<file path="src/rtl/execute_stage_pkg.sv">
// Shared opcode encodings, datapath defaults and EX FSM state type.
package execute_stage_pkg;

  localparam int unsigned DataWDefault = 32;
  localparam int unsigned RegAwDefault = 5;

  localparam logic [5:0] OpAdd = 6'b000000;
  localparam logic [5:0] OpSub = 6'b000001;
  localparam logic [5:0] OpAnd = 6'b000010;
  localparam logic [5:0] OpOr  = 6'b000011;
  localparam logic [5:0] OpXor = 6'b000100;
  localparam logic [5:0] OpSlt = 6'b000101;
  localparam logic [5:0] OpMul = 6'b000110;
  localparam logic [5:0] OpLw  = 6'b010000;
  localparam logic [5:0] OpSw  = 6'b010001;
  localparam logic [5:0] OpBeq = 6'b100000;
  localparam logic [5:0] OpJmp = 6'b100001;

  typedef enum logic [0:0] {
    StIdle,
    StMulBusy
  } ex_state_e;

endpackage

</file>
<file path="src/rtl/execute_stage_mul.sv">
// Iterative shift-add multiplier: one multiplier bit per cycle, low W bits of the product.
module mul_seq #(
  parameter int unsigned W = 32
) (
  input  logic         clk,
  input  logic         rst_n,
  input  logic         start,
  input  logic [W-1:0] a,
  input  logic [W-1:0] b,
  output logic         busy,
  output logic         done,
  output logic [W-1:0] product
);

  localparam int unsigned CntW = $clog2(W);

  logic [W-1:0]    a_q, b_q, acc_q, acc_next;
  logic [CntW-1:0] cnt_q;
  logic            busy_q;

  assign acc_next = a_q[0] ? acc_q + b_q : acc_q;
  // done is asserted during the last iteration; product already includes that step.
  assign done     = busy_q && (cnt_q == CntW'(W - 1));
  assign product  = acc_next;
  assign busy     = busy_q;

  always_ff @(posedge clk) begin
    if (!rst_n) begin
      a_q    <= '0;
      b_q    <= '0;
      acc_q  <= '0;
      cnt_q  <= '0;
      busy_q <= 1'b0;
    end else if (start) begin
      a_q    <= a;
      b_q    <= b;
      acc_q  <= '0;
      cnt_q  <= '0;
      busy_q <= 1'b1;
    end else if (busy_q) begin
      acc_q <= acc_next;
      a_q   <= a_q >> 1;
      b_q   <= b_q << 1;
      cnt_q <= cnt_q + CntW'(1);
      if (done) busy_q <= 1'b0;
    end
  end

endmodule

</file>
<file path="src/rtl/execute_stage.sv">
// EX pipeline stage: combinational ALU/branch unit, sequenced multiplier, one output register.
module execute_stage
  import execute_stage_pkg::*;
#(
  parameter int unsigned DATA_W = DataWDefault,
  parameter int unsigned REG_AW = RegAwDefault
) (
  input  logic              clk,
  input  logic              rst_n,
  input  logic              in_valid,
  output logic              in_ready,
  input  logic [5:0]        op_ex,
  input  logic [DATA_W-1:0] A_ex,
  input  logic [DATA_W-1:0] B_ex,
  input  logic [DATA_W-1:0] Imm_ex,
  input  logic [DATA_W-1:0] npc_ex,
  input  logic [REG_AW-1:0] Ri_ex,
  output logic              out_valid,
  input  logic              out_ready,
  output logic [5:0]        op_mem,
  output logic [DATA_W-1:0] alu_out_mem,
  output logic [DATA_W-1:0] B_mem,
  output logic [REG_AW-1:0] Ri_mem,
  output logic              wb_en_mem,
  output logic              br_taken,
  output logic [DATA_W-1:0] br_target
);

  ex_state_e state_q, state_d;

  logic              accept, is_mul, mul_busy, mul_done;
  logic [DATA_W-1:0] mul_product, mul_b_q;
  logic [REG_AW-1:0] mul_ri_q;

  logic              load_c, wb_c, taken_c;
  logic [DATA_W-1:0] alu_c, bdata_c, imm_sext, beq_tgt, jmp_tgt;

  logic              out_valid_q, wb_q, br_taken_q;
  logic [5:0]        op_q;
  logic [DATA_W-1:0] alu_q, b_q, br_target_q;
  logic [REG_AW-1:0] ri_q;

  logic unused_imm;
  assign unused_imm = ^Imm_ex[DATA_W-1:26];

  assign in_ready = (state_q == StIdle) & ~mul_busy & (~out_valid_q | out_ready) & rst_n;
  assign accept   = in_valid & in_ready;
  assign is_mul   = (op_ex == OpMul);

  assign imm_sext = {{(DATA_W - 16){Imm_ex[15]}}, Imm_ex[15:0]};
  assign beq_tgt  = npc_ex + (imm_sext << 2);
  assign jmp_tgt  = {npc_ex[DATA_W-1:28], Imm_ex[25:0], 2'b00};

  always_comb begin
    alu_c   = '0;
    bdata_c = B_ex;
    wb_c    = 1'b1;
    load_c  = 1'b1;
    taken_c = 1'b0;
    case (op_ex)
      OpAdd: alu_c = A_ex + B_ex;
      OpSub: alu_c = A_ex - B_ex;
      OpAnd: alu_c = A_ex & B_ex;
      OpOr:  alu_c = A_ex | B_ex;
      OpXor: alu_c = A_ex ^ B_ex;
      OpSlt: alu_c = {{(DATA_W - 1){1'b0}}, $signed(A_ex) < $signed(B_ex)};
      OpLw: begin
        alu_c   = B_ex + imm_sext;
        bdata_c = A_ex;
      end
      OpSw: begin
        alu_c   = B_ex + imm_sext;
        bdata_c = A_ex;
        wb_c    = 1'b0;
      end
      OpBeq: begin
        alu_c   = beq_tgt;
        wb_c    = 1'b0;
        taken_c = (A_ex == B_ex);
      end
      OpJmp: begin
        alu_c   = jmp_tgt;
        wb_c    = 1'b0;
        taken_c = 1'b1;
      end
      // MUL is loaded by the sequencer when it finishes; everything else is a NOP.
      default: begin
        wb_c   = 1'b0;
        load_c = 1'b0;
      end
    endcase
  end

  mul_seq #(
    .W (DATA_W)
  ) u_mul (
    .clk     (clk),
    .rst_n   (rst_n),
    .start   (accept & is_mul),
    .a       (A_ex),
    .b       (B_ex),
    .busy    (mul_busy),
    .done    (mul_done),
    .product (mul_product)
  );

  always_comb begin
    state_d = state_q;
    case (state_q)
      StIdle:    if (accept && is_mul) state_d = StMulBusy;
      StMulBusy: if (mul_done) state_d = StIdle;
      default:   state_d = StIdle;
    endcase
  end

  always_ff @(posedge clk) begin
    if (!rst_n) state_q <= StIdle;
    else        state_q <= state_d;
  end

  always_ff @(posedge clk) begin
    if (!rst_n) begin
      out_valid_q <= 1'b0;
      op_q        <= '0;
      alu_q       <= '0;
      b_q         <= '0;
      ri_q        <= '0;
      wb_q        <= 1'b0;
      br_taken_q  <= 1'b0;
      br_target_q <= '0;
      mul_b_q     <= '0;
      mul_ri_q    <= '0;
    end else begin
      br_taken_q <= accept & taken_c;
      if (accept && taken_c) br_target_q <= alu_c;
      if (accept && is_mul) begin
        mul_b_q  <= B_ex;
        mul_ri_q <= Ri_ex;
      end
      // The slot drained when the MUL was accepted, so the result lands unconditionally.
      if (mul_done) begin
        out_valid_q <= 1'b1;
        op_q        <= OpMul;
        alu_q       <= mul_product;
        b_q         <= mul_b_q;
        ri_q        <= mul_ri_q;
        wb_q        <= 1'b1;
      end else if (accept && load_c) begin
        out_valid_q <= 1'b1;
        op_q        <= op_ex;
        alu_q       <= alu_c;
        b_q         <= bdata_c;
        ri_q        <= Ri_ex;
        wb_q        <= wb_c;
      end else if (out_ready) begin
        out_valid_q <= 1'b0;
      end
    end
  end

  assign out_valid   = out_valid_q;
  assign op_mem      = op_q;
  assign alu_out_mem = alu_q;
  assign B_mem       = b_q;
  assign Ri_mem      = ri_q;
  assign wb_en_mem   = wb_q;
  assign br_taken    = br_taken_q;
  assign br_target   = br_target_q;

endmodule
</file>
<file path="config.mk">
export PLATFORM = asap7
export DESIGN_NAME = execute_stage
export DESIGN_NICKNAME = d
export VERILOG_FILES = /design/src/rtl/execute_stage_pkg.sv /design/src/rtl/execute_stage_mul.sv /design/src/rtl/execute_stage.sv
export SDC_FILE = /design/constraint.sdc
export NUM_CORES = 1
export LEC_CHECK = 0
export BUFFER_PORTS_ARGS = -buffer_cell BUFx2_ASAP7_75t_R
export CAP_MARGIN = 20
export CORE_ASPECT_RATIO = 1.75
export CORE_MARGIN = 2
export CORE_UTILIZATION = 60
export CORNER = BC
export DETAILED_ROUTE_END_ITERATION = 8
export PLACE_DENSITY_LB_ADDON = 0.1
export SETUP_SLACK_MARGIN = 40.0
export SLEW_MARGIN = 0
export SYNTH_ARGS = -nofsm -noshare
export SYNTH_HDL_FRONTEND = slang
export SYNTH_SLANG_ARGS = --single-unit
</file>
<file path="constraint.sdc">
# times in ps, capacitances in fF
create_clock -name clk -period 708 [get_ports clk]
set_input_delay 35.4 -clock clk [delete_from_list [all_inputs] [get_ports clk]]
set_output_delay 35.4 -clock clk [all_outputs]
set_load 3 [all_outputs]
</file>
==> report_table.html, run 1 <==
<table>
<tr><th>Metric</th><th>Value</th></tr>
<tr><th colspan="2">Power</th></tr>
<tr><td>Clk network pwr share</td><td>0.264</td></tr>
<tr><td>VDD IR max</td><td>a little under 2000 uV</td></tr>
<tr><td>Cell internal power dissipation</td><td>approximately 900 uW</td></tr>
<tr><td>Net switching power figure</td><td>around 400 uW</td></tr>
<tr><td>Sequential cell fraction of total power</td><td>0.414</td></tr>
<tr><td>Sw frac</td><td>0.307</td></tr>
<tr><td>Part of the power in combinational logic</td><td>0.322</td></tr>
<tr><td>Leakage power</td><td>~250 nW</td></tr>
<tr><td>Total power consumption of the routed design</td><td>between 1 and 1.5 mW</td></tr>
<tr><td>Pwr per Cell Area</td><td>~3600 nW/um2</td></tr>
<tr><th colspan="2">Floorplan</th></tr>
<tr><td>Die outline area</td><td>803 um2</td></tr>
<tr><td>Core box area</td><td>just under 600 um2</td></tr>
<tr><td>Number of rows in the core area</td><td>roughly 120</td></tr>
<tr><td>Die X</td><td>22.3 um</td></tr>
<tr><td>Top-level I/O count</td><td>between 200 and 300</td></tr>
<tr><td>Starting Density</td><td>0.606</td></tr>
<tr><td>Die outline height</td><td>approximately 36 um</td></tr>
<tr><th colspan="2">Clocking</th></tr>
<tr><td>Maximum level of the CTS H-tree</td><td>1</td></tr>
<tr><td>CTS tree</td><td>built</td></tr>
<tr><td>Clock root buffer</td><td>BUFx8</td></tr>
<tr><td>Clock input transition at the sequential cells of the worst setup and hold paths</td><td>about 20 ps</td></tr>
<tr><td>Number of sinks driven by the clock tree</td><td>250</td></tr>
<tr><td>Maximum count of clock buffers along a single path</td><td>3</td></tr>
<tr><td>Number of buffers created by CTS</td><td>12</td></tr>
<tr><td>Worst-Skew Late Latency</td><td>67 ps</td></tr>
<tr><th colspan="2">Synthesis</th></tr>
<tr><td>Register bit count reported by yosys</td><td>250</td></tr>
<tr><td>Share of Yosys cell area claimed by the top area cell type</td><td>0.207</td></tr>
<tr><td>Library cell occupying the most area in the post-synthesis netlist</td><td>DFFHQNx1</td></tr>
<tr><td>FFs w/ async S/R, synth</td><td>0</td></tr>
<tr><td>Library cell with the highest instance count after synthesis</td><td>INVx1</td></tr>
<tr><td>Synth top cells by count</td><td>INVx1 (275), BUFx2 (260), DFFHQNx1 (250)</td></tr>
<tr><td>Number of warnings printed during yosys synthesis</td><td>1</td></tr>
<tr><td>Post-Synthesis Net Count</td><td>3158</td></tr>
<tr><td>Number of standard cells after synthesis</td><td>between 3000 and 4000</td></tr>
<tr><td>Part of the Yosys area used for sequential elements</td><td>0.207</td></tr>
<tr><td>Area of the mapped netlist</td><td>352 um2</td></tr>
<tr><td>Synthesized area divided by synthesized cell count</td><td>about 0.12 um2</td></tr>
<tr><td>Most frequently used flop master after synthesis</td><td>DFFHQNx1</td></tr>
<tr><td>Count of cell types in the netlist</td><td>46</td></tr>
<tr><td>Top cells by area in the synthesized netlist</td><td>DFFHQNx1 (21%), OA21x2 (5.7%), AO21x1 (5.6%)</td></tr>
<tr><th colspan="2">Timing</th></tr>
<tr><td>Worst hold slack after final layout</td><td>2.39 ps</td></tr>
<tr><td>Post-route clock period utilization</td><td>0.660</td></tr>
<tr><td>Maximum clock frequency</td><td>about 2100 MHz</td></tr>
<tr><td>Fin. max-slew vios</td><td>0</td></tr>
<tr><td>Setup total negative slack</td><td>0 ps</td></tr>
<tr><td>Setup WS post-layout</td><td>roughly 240 ps</td></tr>
<tr><td>Final Hold Viols</td><td>0</td></tr>
<tr><td>Min Tclk post-route</td><td>between 400 and 500 ps</td></tr>
<tr><td>Fin Clk Skew</td><td>roughly 8.2 ps</td></tr>
<tr><td>Slew of the pin with the lowest slew margin</td><td>between 300 and 400 ps</td></tr>
<tr><td>Tightest slew margin relative to the limit</td><td>0.0200</td></tr>
<tr><td>Setup repair after global routing missed its margin</td><td>false</td></tr>
<tr><td>Setup violation total in the final timing report</td><td>0</td></tr>
<tr><th colspan="2">Cells and area</th></tr>
<tr><td>Fraction of the core area covered by cells at the end of the flow</td><td>0.628</td></tr>
<tr><td>Antenna diode instance count</td><td>0</td></tr>
<tr><td>Share of layout cells above drive strength 1</td><td>0.414</td></tr>
<tr><td>Number of fill cells</td><td>around 3200</td></tr>
<tr><td>Final #Nets</td><td>between 3000 and 4000</td></tr>
<tr><td>Post-route cell area</td><td>~360 um2</td></tr>
<tr><td>Post-layout instance count excluding filler cells</td><td>about 3300</td></tr>
<tr><td>Synth-to-layout area growth</td><td>3.65%</td></tr>
<tr><th colspan="2">Critical path</th></tr>
<tr><td>Setup crit start kind</td><td>register</td></tr>
<tr><td>Critical Path RT</td><td>approximately 770 ps</td></tr>
<tr><td>Number of buffers and inverters on the critical path</td><td>2</td></tr>
<tr><td>Critical path fanouts, max</td><td>between 90 and 100</td></tr>
<tr><td>Ordered list of cells on the worst path</td><td>BUFx6f, AND4x1, AND2x2, INVx1, OR3x1, NAND2x1, OAI22x1, AO211x2, OA211x2</td></tr>
<tr><td>Crit Path Category</td><td>register to register</td></tr>
<tr><td>Top cell family by delay on the critical path</td><td>simple AND/OR/NAND/NOR gates</td></tr>
<tr><td>Cell at the slowest stage of the critical path</td><td>NAND2x1</td></tr>
<tr><td>Data arrival time at the worst-slack endpoint</td><td>about 520 ps</td></tr>
<tr><td>Setup crit end kind</td><td>register</td></tr>
<tr><td>Register-to-register setup slack</td><td>241 ps</td></tr>
<tr><td>Maximum cell stage delay along the critical path</td><td>between 90 and 100 ps</td></tr>
<tr><th colspan="2">GRT</th></tr>
<tr><td>Grt ovf</td><td>0</td></tr>
<tr><td>GRT Resource Usage Total</td><td>0.137</td></tr>
<tr><td>Via count of the first global-routing pass</td><td>~25000</td></tr>
<tr><td>Wire length of the first global-routing pass</td><td>around 14000 um</td></tr>
<tr><td>Maximum number of pins on one net before global-route repair</td><td>roughly 120</td></tr>
<tr><th colspan="2">Place</th></tr>
<tr><td>Total cell area at the placement stage</td><td>around 360 um2</td></tr>
<tr><td>HPWL Detailed</td><td>7570 um</td></tr>
<tr><td>Post-Place Worst Slack</td><td>around 210 ps</td></tr>
<tr><td>Placed insts</td><td>about 3200</td></tr>
<tr><td>PortBufs</td><td>~250</td></tr>
<tr><td>RePlAce Congestion</td><td>0.697</td></tr>
<tr><th colspan="2">Routing</th></tr>
<tr><td>Drt initial violations</td><td>~740</td></tr>
<tr><td>Routed length on M3</td><td>about 5000 um</td></tr>
<tr><td>Post-detailed-routing wire length</td><td>9720 um</td></tr>
<tr><td>Final antenna-violating net count</td><td>0</td></tr>
<tr><td>Via-to-Cell Ratio</td><td>approximately 8.6</td></tr>
<tr><td>M4 wire length</td><td>about 1100 um</td></tr>
<tr><td>DRC Markers</td><td>0</td></tr>
<tr><td>M2 layer wirelength in the final routing</td><td>just over 3000 um</td></tr>
<tr><td>Post-detailed-route wirelength per cell</td><td>roughly 3.0 um</td></tr>
<tr><td>Via Count</td><td>about 28000</td></tr>
<tr><td>Pre-antenna DRT Iters</td><td>4</td></tr>
<tr><th colspan="2">Job</th></tr>
<tr><td># Max-Cap Violations</td><td>0</td></tr>
<tr><th colspan="2">Outcome</th></tr>
<tr><td>Run status</td><td>completed</td></tr>
<tr><th colspan="2">Hold path</th></tr>
<tr><td>Min-Delay Path Class</td><td>primary input to register</td></tr>
</table>
==> per-layer routing <==
layer  vias up  part of all wire  global-route usage
M7           -           0.00082             0.00110
M6           2                 0                   0
M5           2             0.049              0.0432
M4         296              0.11              0.0297
M3        1974              0.52               0.306
M2       15500              0.32               0.281
M1       10600                 -                   -
==> power groups by stage <==
stage                     clock network, mW  registers, mW  logic, mW
after floorplan                           0          0.558      0.354
after global placement                    0          0.560      0.407
after detailed placement                  0          0.560      0.410
after CTS                             0.345          0.541      0.415
after global routing                  0.358          0.539      0.431
final                                 0.345          0.540      0.419
==> area by class of cell <==
cell class | count | area (um2) | area share
Timing Repair Buffer | 303 | 22.9 | 0.0629
Sequential cell | 250 | 72.9 | 0.200
Multi-Input combinational cell | 2203 | 245 | 0.673
Inverter | 275 | 12.0 | 0.0331
Tap cell | 236 | 6.88 | 0.0189
Clock inverter | 2 | 0.219 | 0.000600
Clock buffer | 17 | 4.16 | 0.0114
==> flip-flops by register name (all words and copies together), names as in the netlist <==
name         cells
B_mem           32
Ri_mem           5
alu_out_mem     32
br_taken         1
br_target       32
mul_b_q         32
mul_ri_q         5
op_mem           6
out_valid        1
state_q          1
u_mul.a_q       32
u_mul.acc_q     32
u_mul.b_q       32
u_mul.busy       1
u_mul.cnt_q      5
wb_en_mem        1
==> worst paths after layout <==
path,startpoint,endpoint,cells past startpoint
max reg2reg,u_mul.busy,alu_out_mem[14],9
max,u_mul.busy,alu_out_mem[14],9
min,B_ex[15],u_mul.b_q[15],2
min reg2reg,op_mem[3],op_mem[3],2
==> cells by family after synthesis <==
group           after synthesis  share of synthesized area
compound gates              939                      0.317
xor+xnor                    224                      0.102
fa+ha+maj                    81                     0.0313
buf+inv                     557                     0.0954
flops                       250                      0.207
simple gates                959                      0.246
==> cells in the final DEF, fill, tap and decap left out, types with 72 or more instances in the layout <==
| cell | n |
|---|---|
| NOR2x1 | 155 |
| DFFHQNx1 | 249 |
| MAJx2 | 76 |
| OR3x1 | 85 |
| OA21x2 | 195 |
| AO21x1 | 225 |
| AND3x1 | 122 |
| INVx1 | 274 |
| BUFx2 | 278 |
| NAND2x1 | 216 |
| OA211x2 | 88 |
| XOR2x2 | 104 |
| XNOR2x2 | 117 |
| AND2x2 | 200 |
| AO221x1 | 72 |
| AO32x1 | 80 |
==> worst reg2reg max path: stages (launching register included) <==
cell and delay [ps]:
DFFHQNx2 43, BUFx6f 28, AND4x1 79, AND2x2 53, INVx1 30, OR3x1 56, NAND2x1 95, OAI22x1 32
AO211x2 22, OA211x2 24
==> repair_timing <==
action / 4_1_cts / 5_1_grt
endpoints found under the hold margin: 36 / 1
gates resized for setup: 0 / 0
setup buffers: 0 / 0
hold buffers: 29 / 1
Power figures use the tool's default switching activity.
==> inputs of run 2 (changes only) <==
--- a/config.mk
+++ b/config.mk
@@ -9,7 +9,7 @@
 export CAP_MARGIN = 20
 export CORE_ASPECT_RATIO = 1.75
 export CORE_MARGIN = 2
-export CORE_UTILIZATION = 60
+export CORE_UTILIZATION = 55
 export CORNER = BC
 export DETAILED_ROUTE_END_ITERATION = 8
 export PLACE_DENSITY_LB_ADDON = 0.1
==> constraint.sdc (replaced) <==
# times in ps, capacitances in fF
create_clock -name clk -period 410 [get_ports clk]
set_input_delay 20.5 -clock clk [delete_from_list [all_inputs] [get_ports clk]]
set_output_delay 20.5 -clock clk [all_outputs]
set_load 3 [all_outputs]
==> run 2 against run 1 <==
Critical path depth up 4. Clock skew down 0.90 ps. Highest routed layer unchanged. Clock-buffer cell count up 1. Total power up 79%. Non-clock buffer count up 152. Cell count up 5.0%. First-iteration DRC count up 3.7%. Global-route usage up 0.055 points.
==> report_table.html, run 2 (synthesis gave the netlist of run 1 again) <==
<table>
<tr><th>Metric</th><th>Value</th></tr>
<tr><th colspan="2">Critical path</th></tr>
<tr><td>Critical Path RT</td><td>463 ps</td></tr>
<tr><td>Critical path fanouts, max</td><td>5</td></tr>
<tr><td>Reg-to-Reg Start</td><td>u_mul.b_q[0]</td></tr>
<tr><td>Crit Path Category</td><td>register to register</td></tr>
<tr><td>Data arrival time at the worst-slack endpoint</td><td>414 ps</td></tr>
<tr><td>Launching instance or port of the critical path</td><td>u_mul.b_q[0]</td></tr>
<tr><td>Setup crit start kind</td><td>register</td></tr>
<tr><td>Setup crit end kind</td><td>register</td></tr>
<tr><th colspan="2">Routing</th></tr>
<tr><td>Final antenna-violating net count</td><td>0</td></tr>
<tr><td>Via Count</td><td>just under 30000</td></tr>
<tr><td>Post-detailed-route wirelength per cell</td><td>approximately 3.0 um</td></tr>
<tr><td>Via-to-Cell Ratio</td><td>around 8.6</td></tr>
<tr><td>Post-detailed-routing wire length</td><td>about 10000 um</td></tr>
<tr><td>DRC Markers</td><td>0</td></tr>
<tr><td>M2 layer wirelength in the final routing</td><td>3310 um</td></tr>
<tr><td>M4 wire length</td><td>1130 um</td></tr>
<tr><td>Drt initial violations</td><td>between 700 and 800</td></tr>
<tr><td>Pre-antenna DRT Iters</td><td>4</td></tr>
<tr><td>Routed length on M3</td><td>around 5500 um</td></tr>
<tr><th colspan="2">Timing</th></tr>
<tr><td>Tightest slew margin relative to the limit</td><td>0.370</td></tr>
<tr><td>Fin. max-slew vios</td><td>0</td></tr>
<tr><td>Setup total negative slack</td><td>0 ps</td></tr>
<tr><td>Maximum clock frequency</td><td>about 2800 MHz</td></tr>
<tr><td>Slew of the pin with the lowest slew margin</td><td>~200 ps</td></tr>
<tr><td>Post-route clock period utilization</td><td>0.880</td></tr>
<tr><td>Setup repair after global routing missed its margin</td><td>false</td></tr>
<tr><td>Worst hold slack after final layout</td><td>just under 0.8 ps</td></tr>
<tr><td>Final Hold Viols</td><td>0</td></tr>
<tr><td>Min Tclk post-route</td><td>361 ps</td></tr>
<tr><td>Fin Clk Skew</td><td>just over 7 ps</td></tr>
<tr><td>Setup violation total in the final timing report</td><td>0</td></tr>
<tr><th colspan="2">Cells and area</th></tr>
<tr><td>Most frequent cells in the layout</td><td>BUFx2 (338), INVx1 (270), DFFHQNx1 (247), AO21x1 (224), NAND2x1 (216)</td></tr>
<tr><td>Storage cell area</td><td>72.9 um2</td></tr>
<tr><td>Antenna diode instance count</td><td>0</td></tr>
<tr><td>Area occupied by multi-input gates</td><td>245 um2</td></tr>
<tr><td>Post-layout instance count excluding filler cells</td><td>approximately 3500</td></tr>
<tr><td>Fraction of the core area covered by cells at the end of the flow</td><td>0.600</td></tr>
<tr><td>Number of fill cells</td><td>3612</td></tr>
<tr><td>Share of layout cells above drive strength 1</td><td>0.444</td></tr>
<tr><td>Most frequent standard cell in the layout excluding fill and tap cells</td><td>BUFx2</td></tr>
<tr><td>Synth-to-layout area growth</td><td>7.70%</td></tr>
<tr><td>Final #Nets</td><td>3346</td></tr>
<tr><th colspan="2">Floorplan</th></tr>
<tr><td>Die X</td><td>approximately 23 um</td></tr>
<tr><td>Top-level I/O count</td><td>254</td></tr>
<tr><td>Die outline area</td><td>865 um2</td></tr>
<tr><td>Number of rows in the core area</td><td>around 120</td></tr>
<tr><td>Die outline height</td><td>37.4 um</td></tr>
<tr><td>Starting Density</td><td>0.557</td></tr>
<tr><td>Core box area</td><td>about 630 um2</td></tr>
<tr><th colspan="2">GRT</th></tr>
<tr><td>Grt ovf</td><td>0</td></tr>
<tr><td>GRT Resource Usage Total</td><td>0.138</td></tr>
<tr><td>Maximum number of pins on one net before global-route repair</td><td>roughly 120</td></tr>
<tr><td>Wire length of the first global-routing pass</td><td>between 15000 and 20000 um</td></tr>
<tr><td>Via count of the first global-routing pass</td><td>around 26000</td></tr>
<tr><th colspan="2">Power</th></tr>
<tr><td>Leakage power</td><td>between 200 and 300 nW</td></tr>
<tr><td>Total power consumption of the routed design</td><td>between 2 and 2.5 mW</td></tr>
<tr><td>Clk network pwr share</td><td>0.272</td></tr>
<tr><td>VDD IR max</td><td>approximately 3400 uV</td></tr>
<tr><td>Sequential cell fraction of total power</td><td>0.399</td></tr>
<tr><td>Part of the power in combinational logic</td><td>0.329</td></tr>
<tr><td>Cell internal power dissipation</td><td>between 1.5 and 2 mW</td></tr>
<tr><td>Net switching power figure</td><td>about 730 uW</td></tr>
<tr><td>Sw frac</td><td>0.312</td></tr>
<tr><td>Pwr per Cell Area</td><td>between 6000 and 7000 nW/um2</td></tr>
<tr><th colspan="2">Outcome</th></tr>
<tr><td>Run status</td><td>completed</td></tr>
<tr><th colspan="2">Place</th></tr>
<tr><td>Placed insts</td><td>between 3000 and 4000</td></tr>
<tr><td>PortBufs</td><td>247</td></tr>
<tr><td>RePlAce Congestion</td><td>0.719</td></tr>
<tr><td>HPWL Detailed</td><td>just over 8000 um</td></tr>
<tr><th colspan="2">Clocking</th></tr>
<tr><td>Maximum level of the CTS H-tree</td><td>1</td></tr>
<tr><td>Clock root buffer</td><td>BUFx8</td></tr>
<tr><td>Clock input transition at the sequential cells of the worst setup and hold paths</td><td>between 15 and 20 ps</td></tr>
<tr><td>Worst-Skew Late Latency</td><td>65 ps</td></tr>
<tr><td>Number of buffers created by CTS</td><td>13</td></tr>
<tr><td>CTS tree</td><td>built</td></tr>
<tr><td>Maximum count of clock buffers along a single path</td><td>3</td></tr>
<tr><td>Number of sinks driven by the clock tree</td><td>250</td></tr>
<tr><th colspan="2">Hold path</th></tr>
<tr><td>Launch point of the worst hold path</td><td>A_ex[10]</td></tr>
<tr><td>Min-Delay Path Class</td><td>primary input to register</td></tr>
<tr><th colspan="2">Job</th></tr>
<tr><td># Max-Cap Violations</td><td>0</td></tr>
</table>
-- run 2: cell types whose count changed in the layout (fill, tap and decap cells not counted), sizes merged --
cell,change
BUF,+153
CKINVDC,+1
-- run 2: routing by layer --
layer | track usage | part of all wire
M3 | 0.314 | 0.53
M6 | 0.0000708 | 0
M7 | 0.000900 | 0.00067
M2 | 0.284 | 0.32
M5 | 0.0396 | 0.045
M4 | 0.0225 | 0.11
-- run 2: what timing repair did --
action / in CTS / in global routing
hold buffers: 89 / 0
setup buffers: 0 / 2
gates resized for setup: 0 / 2
hold endpoints to repair: 89 / 0
setup endpoints to repair: 0 / 2
-- run 2: area by class of cell --
type,instances,area share
Clock inverter,3,0.00166
Clock buffer,18,0.0115
Multi-Input combinational cell,2203,0.648
Sequential cell,250,0.193
Timing Repair Buffer,455,0.0950
Tap cell,246,0.0189
Inverter,275,0.0320
-- run 2: power by group through the flow --
stage / clock network (mW) / logic (mW) / registers [mW]
after CTS: 0.635 / 0.761 / 0.934
after global routing: 0.656 / 0.789 / 0.932
after floorplan: 0 / 0.618 / 0.964
final: 0.635 / 0.769 / 0.932
after global placement: 0 / 0.736 / 0.966
after detailed placement: 0 / 0.742 / 0.966
-- run 2: worst paths after layout --
kind / end / cells after the start / slack (ps)
worst max-delay path: u_mul.acc_q[28] / 13 / 49
worst min-delay path: u_mul.a_q[10] / 4 / 0.8
worst max register to register: u_mul.acc_q[28] / 13 / 49
worst min register to register: op_mem[3] / 2 / 41
-- run 2: worst max-delay path, stage by stage, from the launching register on --
cell	delay [ps]
DFFHQNx2	51
NOR2x1	14
FAx1	22
MAJx2	27
OA221x2	23
OR3x1	27
OA31x2	23
OAI21x1	24
NAND2x1	12
OA211x2	33
OR4x1	34
AO21x1	19
XNOR2x2	20
AND2x2	14
-- run 2: per-stage QoR --
step / instance area (um2) / setup slack, ps
CTS: 378 / 47.8
global route: 379 / 40.8
global placement: 367 / 2.65
detailed placement: 367 / 2.12
finish: 379 / 49.1
floorplan: 353 / 14.1
==> inputs of run 3 (changes only) <==
--- a/config.mk
+++ b/config.mk
@@ -9,7 +9,7 @@
 export CAP_MARGIN = 20
 export CORE_ASPECT_RATIO = 1.75
 export CORE_MARGIN = 2
-export CORE_UTILIZATION = 55
+export CORE_UTILIZATION = 56
 export CORNER = BC
 export DETAILED_ROUTE_END_ITERATION = 8
 export PLACE_DENSITY_LB_ADDON = 0.1
@@ -17,4 +17,6 @@
 export SLEW_MARGIN = 0
 export SYNTH_ARGS = -nofsm -noshare
 export SYNTH_HDL_FRONTEND = slang
+export SYNTH_HIERARCHICAL = 1
+export SYNTH_MINIMUM_KEEP_SIZE = 0
 export SYNTH_SLANG_ARGS = --single-unit
==> run 3 against run 2 <==
Total power up 4.4%. Flip-flop and latch count is the same. Non-clock buffer count grew 8. Sequential power increased by 2.9%. Hold slack better by 1.8 ps. Worst setup slack improved by 14 ps. Register-to-register slack better by 14 ps. Critical path depth is 1 lower. First-iteration DRC count grew 15%. Sequential share of layout area decreased by 1.3 points. Critical endpoint is now alu_out_mem[22]. Largest power group unchanged. Highest routed layer unchanged.
==> report_table.html, run 3 <==
<table>
<tr><th>Metric</th><th>Value</th></tr>
<tr><th colspan="2">Floorplan</th></tr>
<tr><td>Core box area</td><td>672 um2</td></tr>
<tr><td>Die X</td><td>roughly 24 um</td></tr>
<tr><td>Die outline area</td><td>912 um2</td></tr>
<tr><td>Top-level I/O count</td><td>roughly 250</td></tr>
<tr><td>Number of rows in the core area</td><td>127</td></tr>
<tr><td>Starting Density</td><td>0.566</td></tr>
<tr><td>Die outline height</td><td>38.5 um</td></tr>
<tr><th colspan="2">Synthesis</th></tr>
<tr><td>Compound-cell area share of the yosys netlist</td><td>0.321</td></tr>
<tr><td>Post-Synthesis Net Count</td><td>roughly 3500</td></tr>
<tr><td>Library cell occupying the most area in the post-synthesis netlist</td><td>DFFHQNx1</td></tr>
<tr><td>Synth top cells by count</td><td>AO21x1 (301), INVx1 (285), AND2x2 (278)</td></tr>
<tr><td>Synthesized area divided by synthesized cell count</td><td>0.115 um2</td></tr>
<tr><td>Most frequently used flop master after synthesis</td><td>DFFHQNx1</td></tr>
<tr><td>Number of warnings printed during yosys synthesis</td><td>33</td></tr>
<tr><td>Top cells by area in the synthesized netlist</td><td>DFFHQNx1 (19%), OA211x2 (7.3%), AO21x1 (6.9%)</td></tr>
<tr><td>Share of Yosys cell area claimed by the top area cell type</td><td>0.192</td></tr>
<tr><td>Part of the Yosys area used for sequential elements</td><td>0.192</td></tr>
<tr><td>Synthesized-area fraction occupied by adder cells</td><td>0.0244</td></tr>
<tr><td>Largest family of logic cells by synthesized area</td><td>compound AO/OA/AOI/OAI gates</td></tr>
<tr><td>Register bit count reported by yosys</td><td>250</td></tr>
<tr><td>Number of standard cells after synthesis</td><td>approximately 3300</td></tr>
<tr><td>Count of cell types in the netlist</td><td>53</td></tr>
<tr><td>FFs w/ async S/R, synth</td><td>0</td></tr>
<tr><td>Post-synthesis share of cell area spent on xor and xnor gates</td><td>0.0960</td></tr>
<tr><td>Area of the mapped netlist</td><td>380 um2</td></tr>
<tr><td>Post-synthesis share of cell area spent on and, or, nand and nor gates</td><td>0.268</td></tr>
<tr><td>Library cell with the highest instance count after synthesis</td><td>AO21x1</td></tr>
<tr><th colspan="2">Place</th></tr>
<tr><td>RePlAce Congestion</td><td>roughly 0.67</td></tr>
<tr><td>Placed insts</td><td>between 3000 and 4000</td></tr>
<tr><td>Post-Place Worst Slack</td><td>approximately 12 ps</td></tr>
<tr><td>HPWL Detailed</td><td>about 9100 um</td></tr>
<tr><td>Total cell area at the placement stage</td><td>between 300 and 400 um2</td></tr>
<tr><td>PortBufs</td><td>roughly 250</td></tr>
<tr><th colspan="2">Clocking</th></tr>
<tr><td>Post-CTS Resized</td><td>0</td></tr>
<tr><td>Maximum count of clock buffers along a single path</td><td>3</td></tr>
<tr><td>Clock input transition at the sequential cells of the worst setup and hold paths</td><td>around 19 ps</td></tr>
<tr><td>Maximum level of the CTS H-tree</td><td>1</td></tr>
<tr><td>Clock root buffer</td><td>BUFx8</td></tr>
<tr><td>Number of sinks driven by the clock tree</td><td>250</td></tr>
<tr><td>Post-CTS setup-driven buffer insertion count</td><td>0</td></tr>
<tr><td>CTS tree</td><td>built</td></tr>
<tr><td>Number of buffers created by CTS</td><td>13</td></tr>
<tr><td>Worst-Skew Late Latency</td><td>between 60 and 70 ps</td></tr>
<tr><th colspan="2">Timing</th></tr>
<tr><td>Setup WS post-layout</td><td>about 63 ps</td></tr>
<tr><td>Maximum clock frequency</td><td>roughly 2900 MHz</td></tr>
<tr><td>Tightest slew margin relative to the limit</td><td>0.228</td></tr>
<tr><td>Fin Clk Skew</td><td>between 6 and 7 ps</td></tr>
<tr><td>Post-route clock period utilization</td><td>0.846</td></tr>
<tr><td>Final Hold Viols</td><td>0</td></tr>
<tr><td>Worst hold slack after final layout</td><td>around 2.6 ps</td></tr>
<tr><td>Setup violation total in the final timing report</td><td>0</td></tr>
<tr><td>Setup total negative slack</td><td>0 ps</td></tr>
<tr><td>Min Tclk post-route</td><td>347 ps</td></tr>
<tr><td>Slew of the pin with the lowest slew margin</td><td>247 ps</td></tr>
<tr><td>Setup repair after global routing missed its margin</td><td>false</td></tr>
<tr><td>Fin. max-slew vios</td><td>0</td></tr>
<tr><th colspan="2">Cells and area</th></tr>
<tr><td>Area occupied by multi-input gates</td><td>270 um2</td></tr>
<tr><td>Fraction of the core area covered by cells at the end of the flow</td><td>0.603</td></tr>
<tr><td>Share of layout cells above drive strength 1</td><td>0.465</td></tr>
<tr><td>Most frequent standard cell in the layout excluding fill and tap cells</td><td>BUFx2</td></tr>
<tr><td>Synth-to-layout area growth</td><td>6.53%</td></tr>
<tr><td>Storage cell area</td><td>72.9 um2</td></tr>
<tr><td>Antenna diode instance count</td><td>0</td></tr>
<tr><td>Final #Nets</td><td>roughly 3600</td></tr>
<tr><td>Post-route cell area</td><td>405 um2</td></tr>
<tr><td>Number of fill cells</td><td>~3700</td></tr>
<tr><td>Post-layout instance count excluding filler cells</td><td>approximately 3700</td></tr>
<tr><td>Most frequent cells in the layout</td><td>BUFx2 (327), AO21x1 (297), INVx1 (279), AND2x2 (275), NAND2x1 (262)</td></tr>
<tr><th colspan="2">Power</th></tr>
<tr><td>Cell internal power dissipation</td><td>roughly 1.7 mW</td></tr>
<tr><td>Total power consumption of the routed design</td><td>2.44 mW</td></tr>
<tr><td>Net switching power figure</td><td>roughly 780 uW</td></tr>
<tr><td>Pwr per Cell Area</td><td>6030 nW/um2</td></tr>
<tr><td>Clk network pwr share</td><td>0.263</td></tr>
<tr><td>Leakage power</td><td>293 nW</td></tr>
<tr><td>Sequential cell fraction of total power</td><td>0.393</td></tr>
<tr><td>Sw frac</td><td>0.320</td></tr>
<tr><td>VDD IR max</td><td>roughly 3400 uV</td></tr>
<tr><td>Part of the power in combinational logic</td><td>0.344</td></tr>
<tr><th colspan="2">Critical path</th></tr>
<tr><td>Ordered list of cells on the worst path</td><td>NOR2x1, FAx1, MAJx2, OA211x2, OR2x2, OA221x2, OA211x2, XOR2x2, AND2x2, XNOR2x2, OA21x2, OA211x2</td></tr>
<tr><td>Crit path top cell by count</td><td>OA211x2</td></tr>
<tr><td>Number of buffers and inverters on the critical path</td><td>0</td></tr>
<tr><td>Cell at the slowest stage of the critical path</td><td>DFFHQNx1</td></tr>
<tr><td>Setup crit end kind</td><td>register</td></tr>
<tr><td>Data arrival time at the worst-slack endpoint</td><td>406 ps</td></tr>
<tr><td>Maximum cell stage delay along the critical path</td><td>50 ps</td></tr>
<tr><td>Crit Path Category</td><td>register to register</td></tr>
<tr><td>Reg-to-Reg Start</td><td>u_mul/acc_q[0]</td></tr>
<tr><td>Critical Path RT</td><td>469 ps</td></tr>
<tr><td>Top cell family by delay on the critical path</td><td>compound AO/OA/AOI/OAI gates</td></tr>
<tr><td>Setup crit start kind</td><td>register</td></tr>
<tr><td>Launching instance or port of the critical path</td><td>u_mul/acc_q[0]</td></tr>
<tr><td>Critical path fanouts, max</td><td>4</td></tr>
<tr><th colspan="2">Routing</th></tr>
<tr><td>Drt initial violations</td><td>between 800 and 900</td></tr>
<tr><td>DRC Markers</td><td>0</td></tr>
<tr><td>Final antenna-violating net count</td><td>0</td></tr>
<tr><td>Via-to-Cell Ratio</td><td>slightly below 9</td></tr>
<tr><td>Post-detailed-routing wire length</td><td>roughly 12000 um</td></tr>
<tr><td>Post-detailed-route wirelength per cell</td><td>3.16 um</td></tr>
<tr><td>Via Count</td><td>between 30000 and 40000</td></tr>
<tr><td>Pre-antenna DRT Iters</td><td>5</td></tr>
<tr><th colspan="2">GRT</th></tr>
<tr><td>Maximum number of pins on one net before global-route repair</td><td>between 100 and 150</td></tr>
<tr><td>Via count of the first global-routing pass</td><td>28800</td></tr>
<tr><td>Wire length of the first global-routing pass</td><td>about 17000 um</td></tr>
<tr><td>Grt ovf</td><td>0</td></tr>
<tr><td>GRT Resource Usage Total</td><td>0.147</td></tr>
<tr><th colspan="2">Hold path</th></tr>
<tr><td>Launch point of the worst hold path</td><td>B_ex[27]</td></tr>
<tr><td>Min-Delay Path Class</td><td>primary input to register</td></tr>
<tr><th colspan="2">Job</th></tr>
<tr><td># Max-Cap Violations</td><td>0</td></tr>
<tr><th colspan="2">Outcome</th></tr>
<tr><td>Run status</td><td>completed</td></tr>
</table>
==> run 3: area by class of cell <==
cell class,instances,share of cell area
well taps,254,0.0183
flip-flops and latches,250,0.180
clock buffers,17,0.0108
inverters,285,0.0310
clock inverters,4,0.00140
repair buffers,463,0.0909
multi-input cells,2464,0.668
==> run 3: path summary, 6_finish.rpt <==
check,slack [ps],cells after the start,endpoint
worst max-delay path,63,12,alu_out_mem[22]
worst min-delay path,3,4,u_mul/b_q[27]
worst max register to register,63,12,alu_out_mem[22]
worst min register to register,39,1,Ri_mem[1]
==> run 3: cell families (layout without fill, tap and decap cells) <==
| family | after synthesis | after routing |
|---|---|---|
| AOI/OAI and AO/OA | 1048 | 1048 |
| xor gates and xnor gates | 227 | 227 |
| adders and majority gates | 68 | 68 |
| buffers and inverters | 594 | 769 |
| DFF | 250 | 250 |
| and+or+nand+nor | 1121 | 1121 |
==> run 3: tightest hold or removal path, delay by kind of cell <==
| family | cells | cell delay (ps) |
|---|---|---|
| AO/OA/AOI/OAI | 1 | 17 |
| buffers and inverters | 2 | 31 |
| AND/OR/NAND/NOR | 1 | 13 |
==> run 3: layer usage <==
| layer | wire length, um | global-route usage | up-vias |
|---|---|---|---|
| M4 | 1260 | 0.0235 | 312 |
| M5 | 582 | 0.0482 | 4 |
| M2 | 3890 | 0.314 | 17900 |
| M3 | 6070 | 0.322 | 2624 |
| M7 | 19 | 0.00218 | - |
| M1 | - | - | 12000 |
| M6 | 0 | 0 | 4 |
==> run 3: power by group through the flow <==
stage                     clock (mW)  combinational [mW]  sequential [mW]
after floorplan                    0               0.683            0.980
after global placement             0               0.803            0.992
after detailed placement           0               0.808            0.993
after CTS                      0.640               0.828            0.961
after global routing           0.662               0.860            0.959
final                          0.642               0.840            0.959
==> run 3: repair_timing <==
item | 4_1_cts | 5_1_grt
hold endpoints to repair | 82 | 2
hold buffers | 78 | 2
endpoints found under the setup margin | 0 | 0
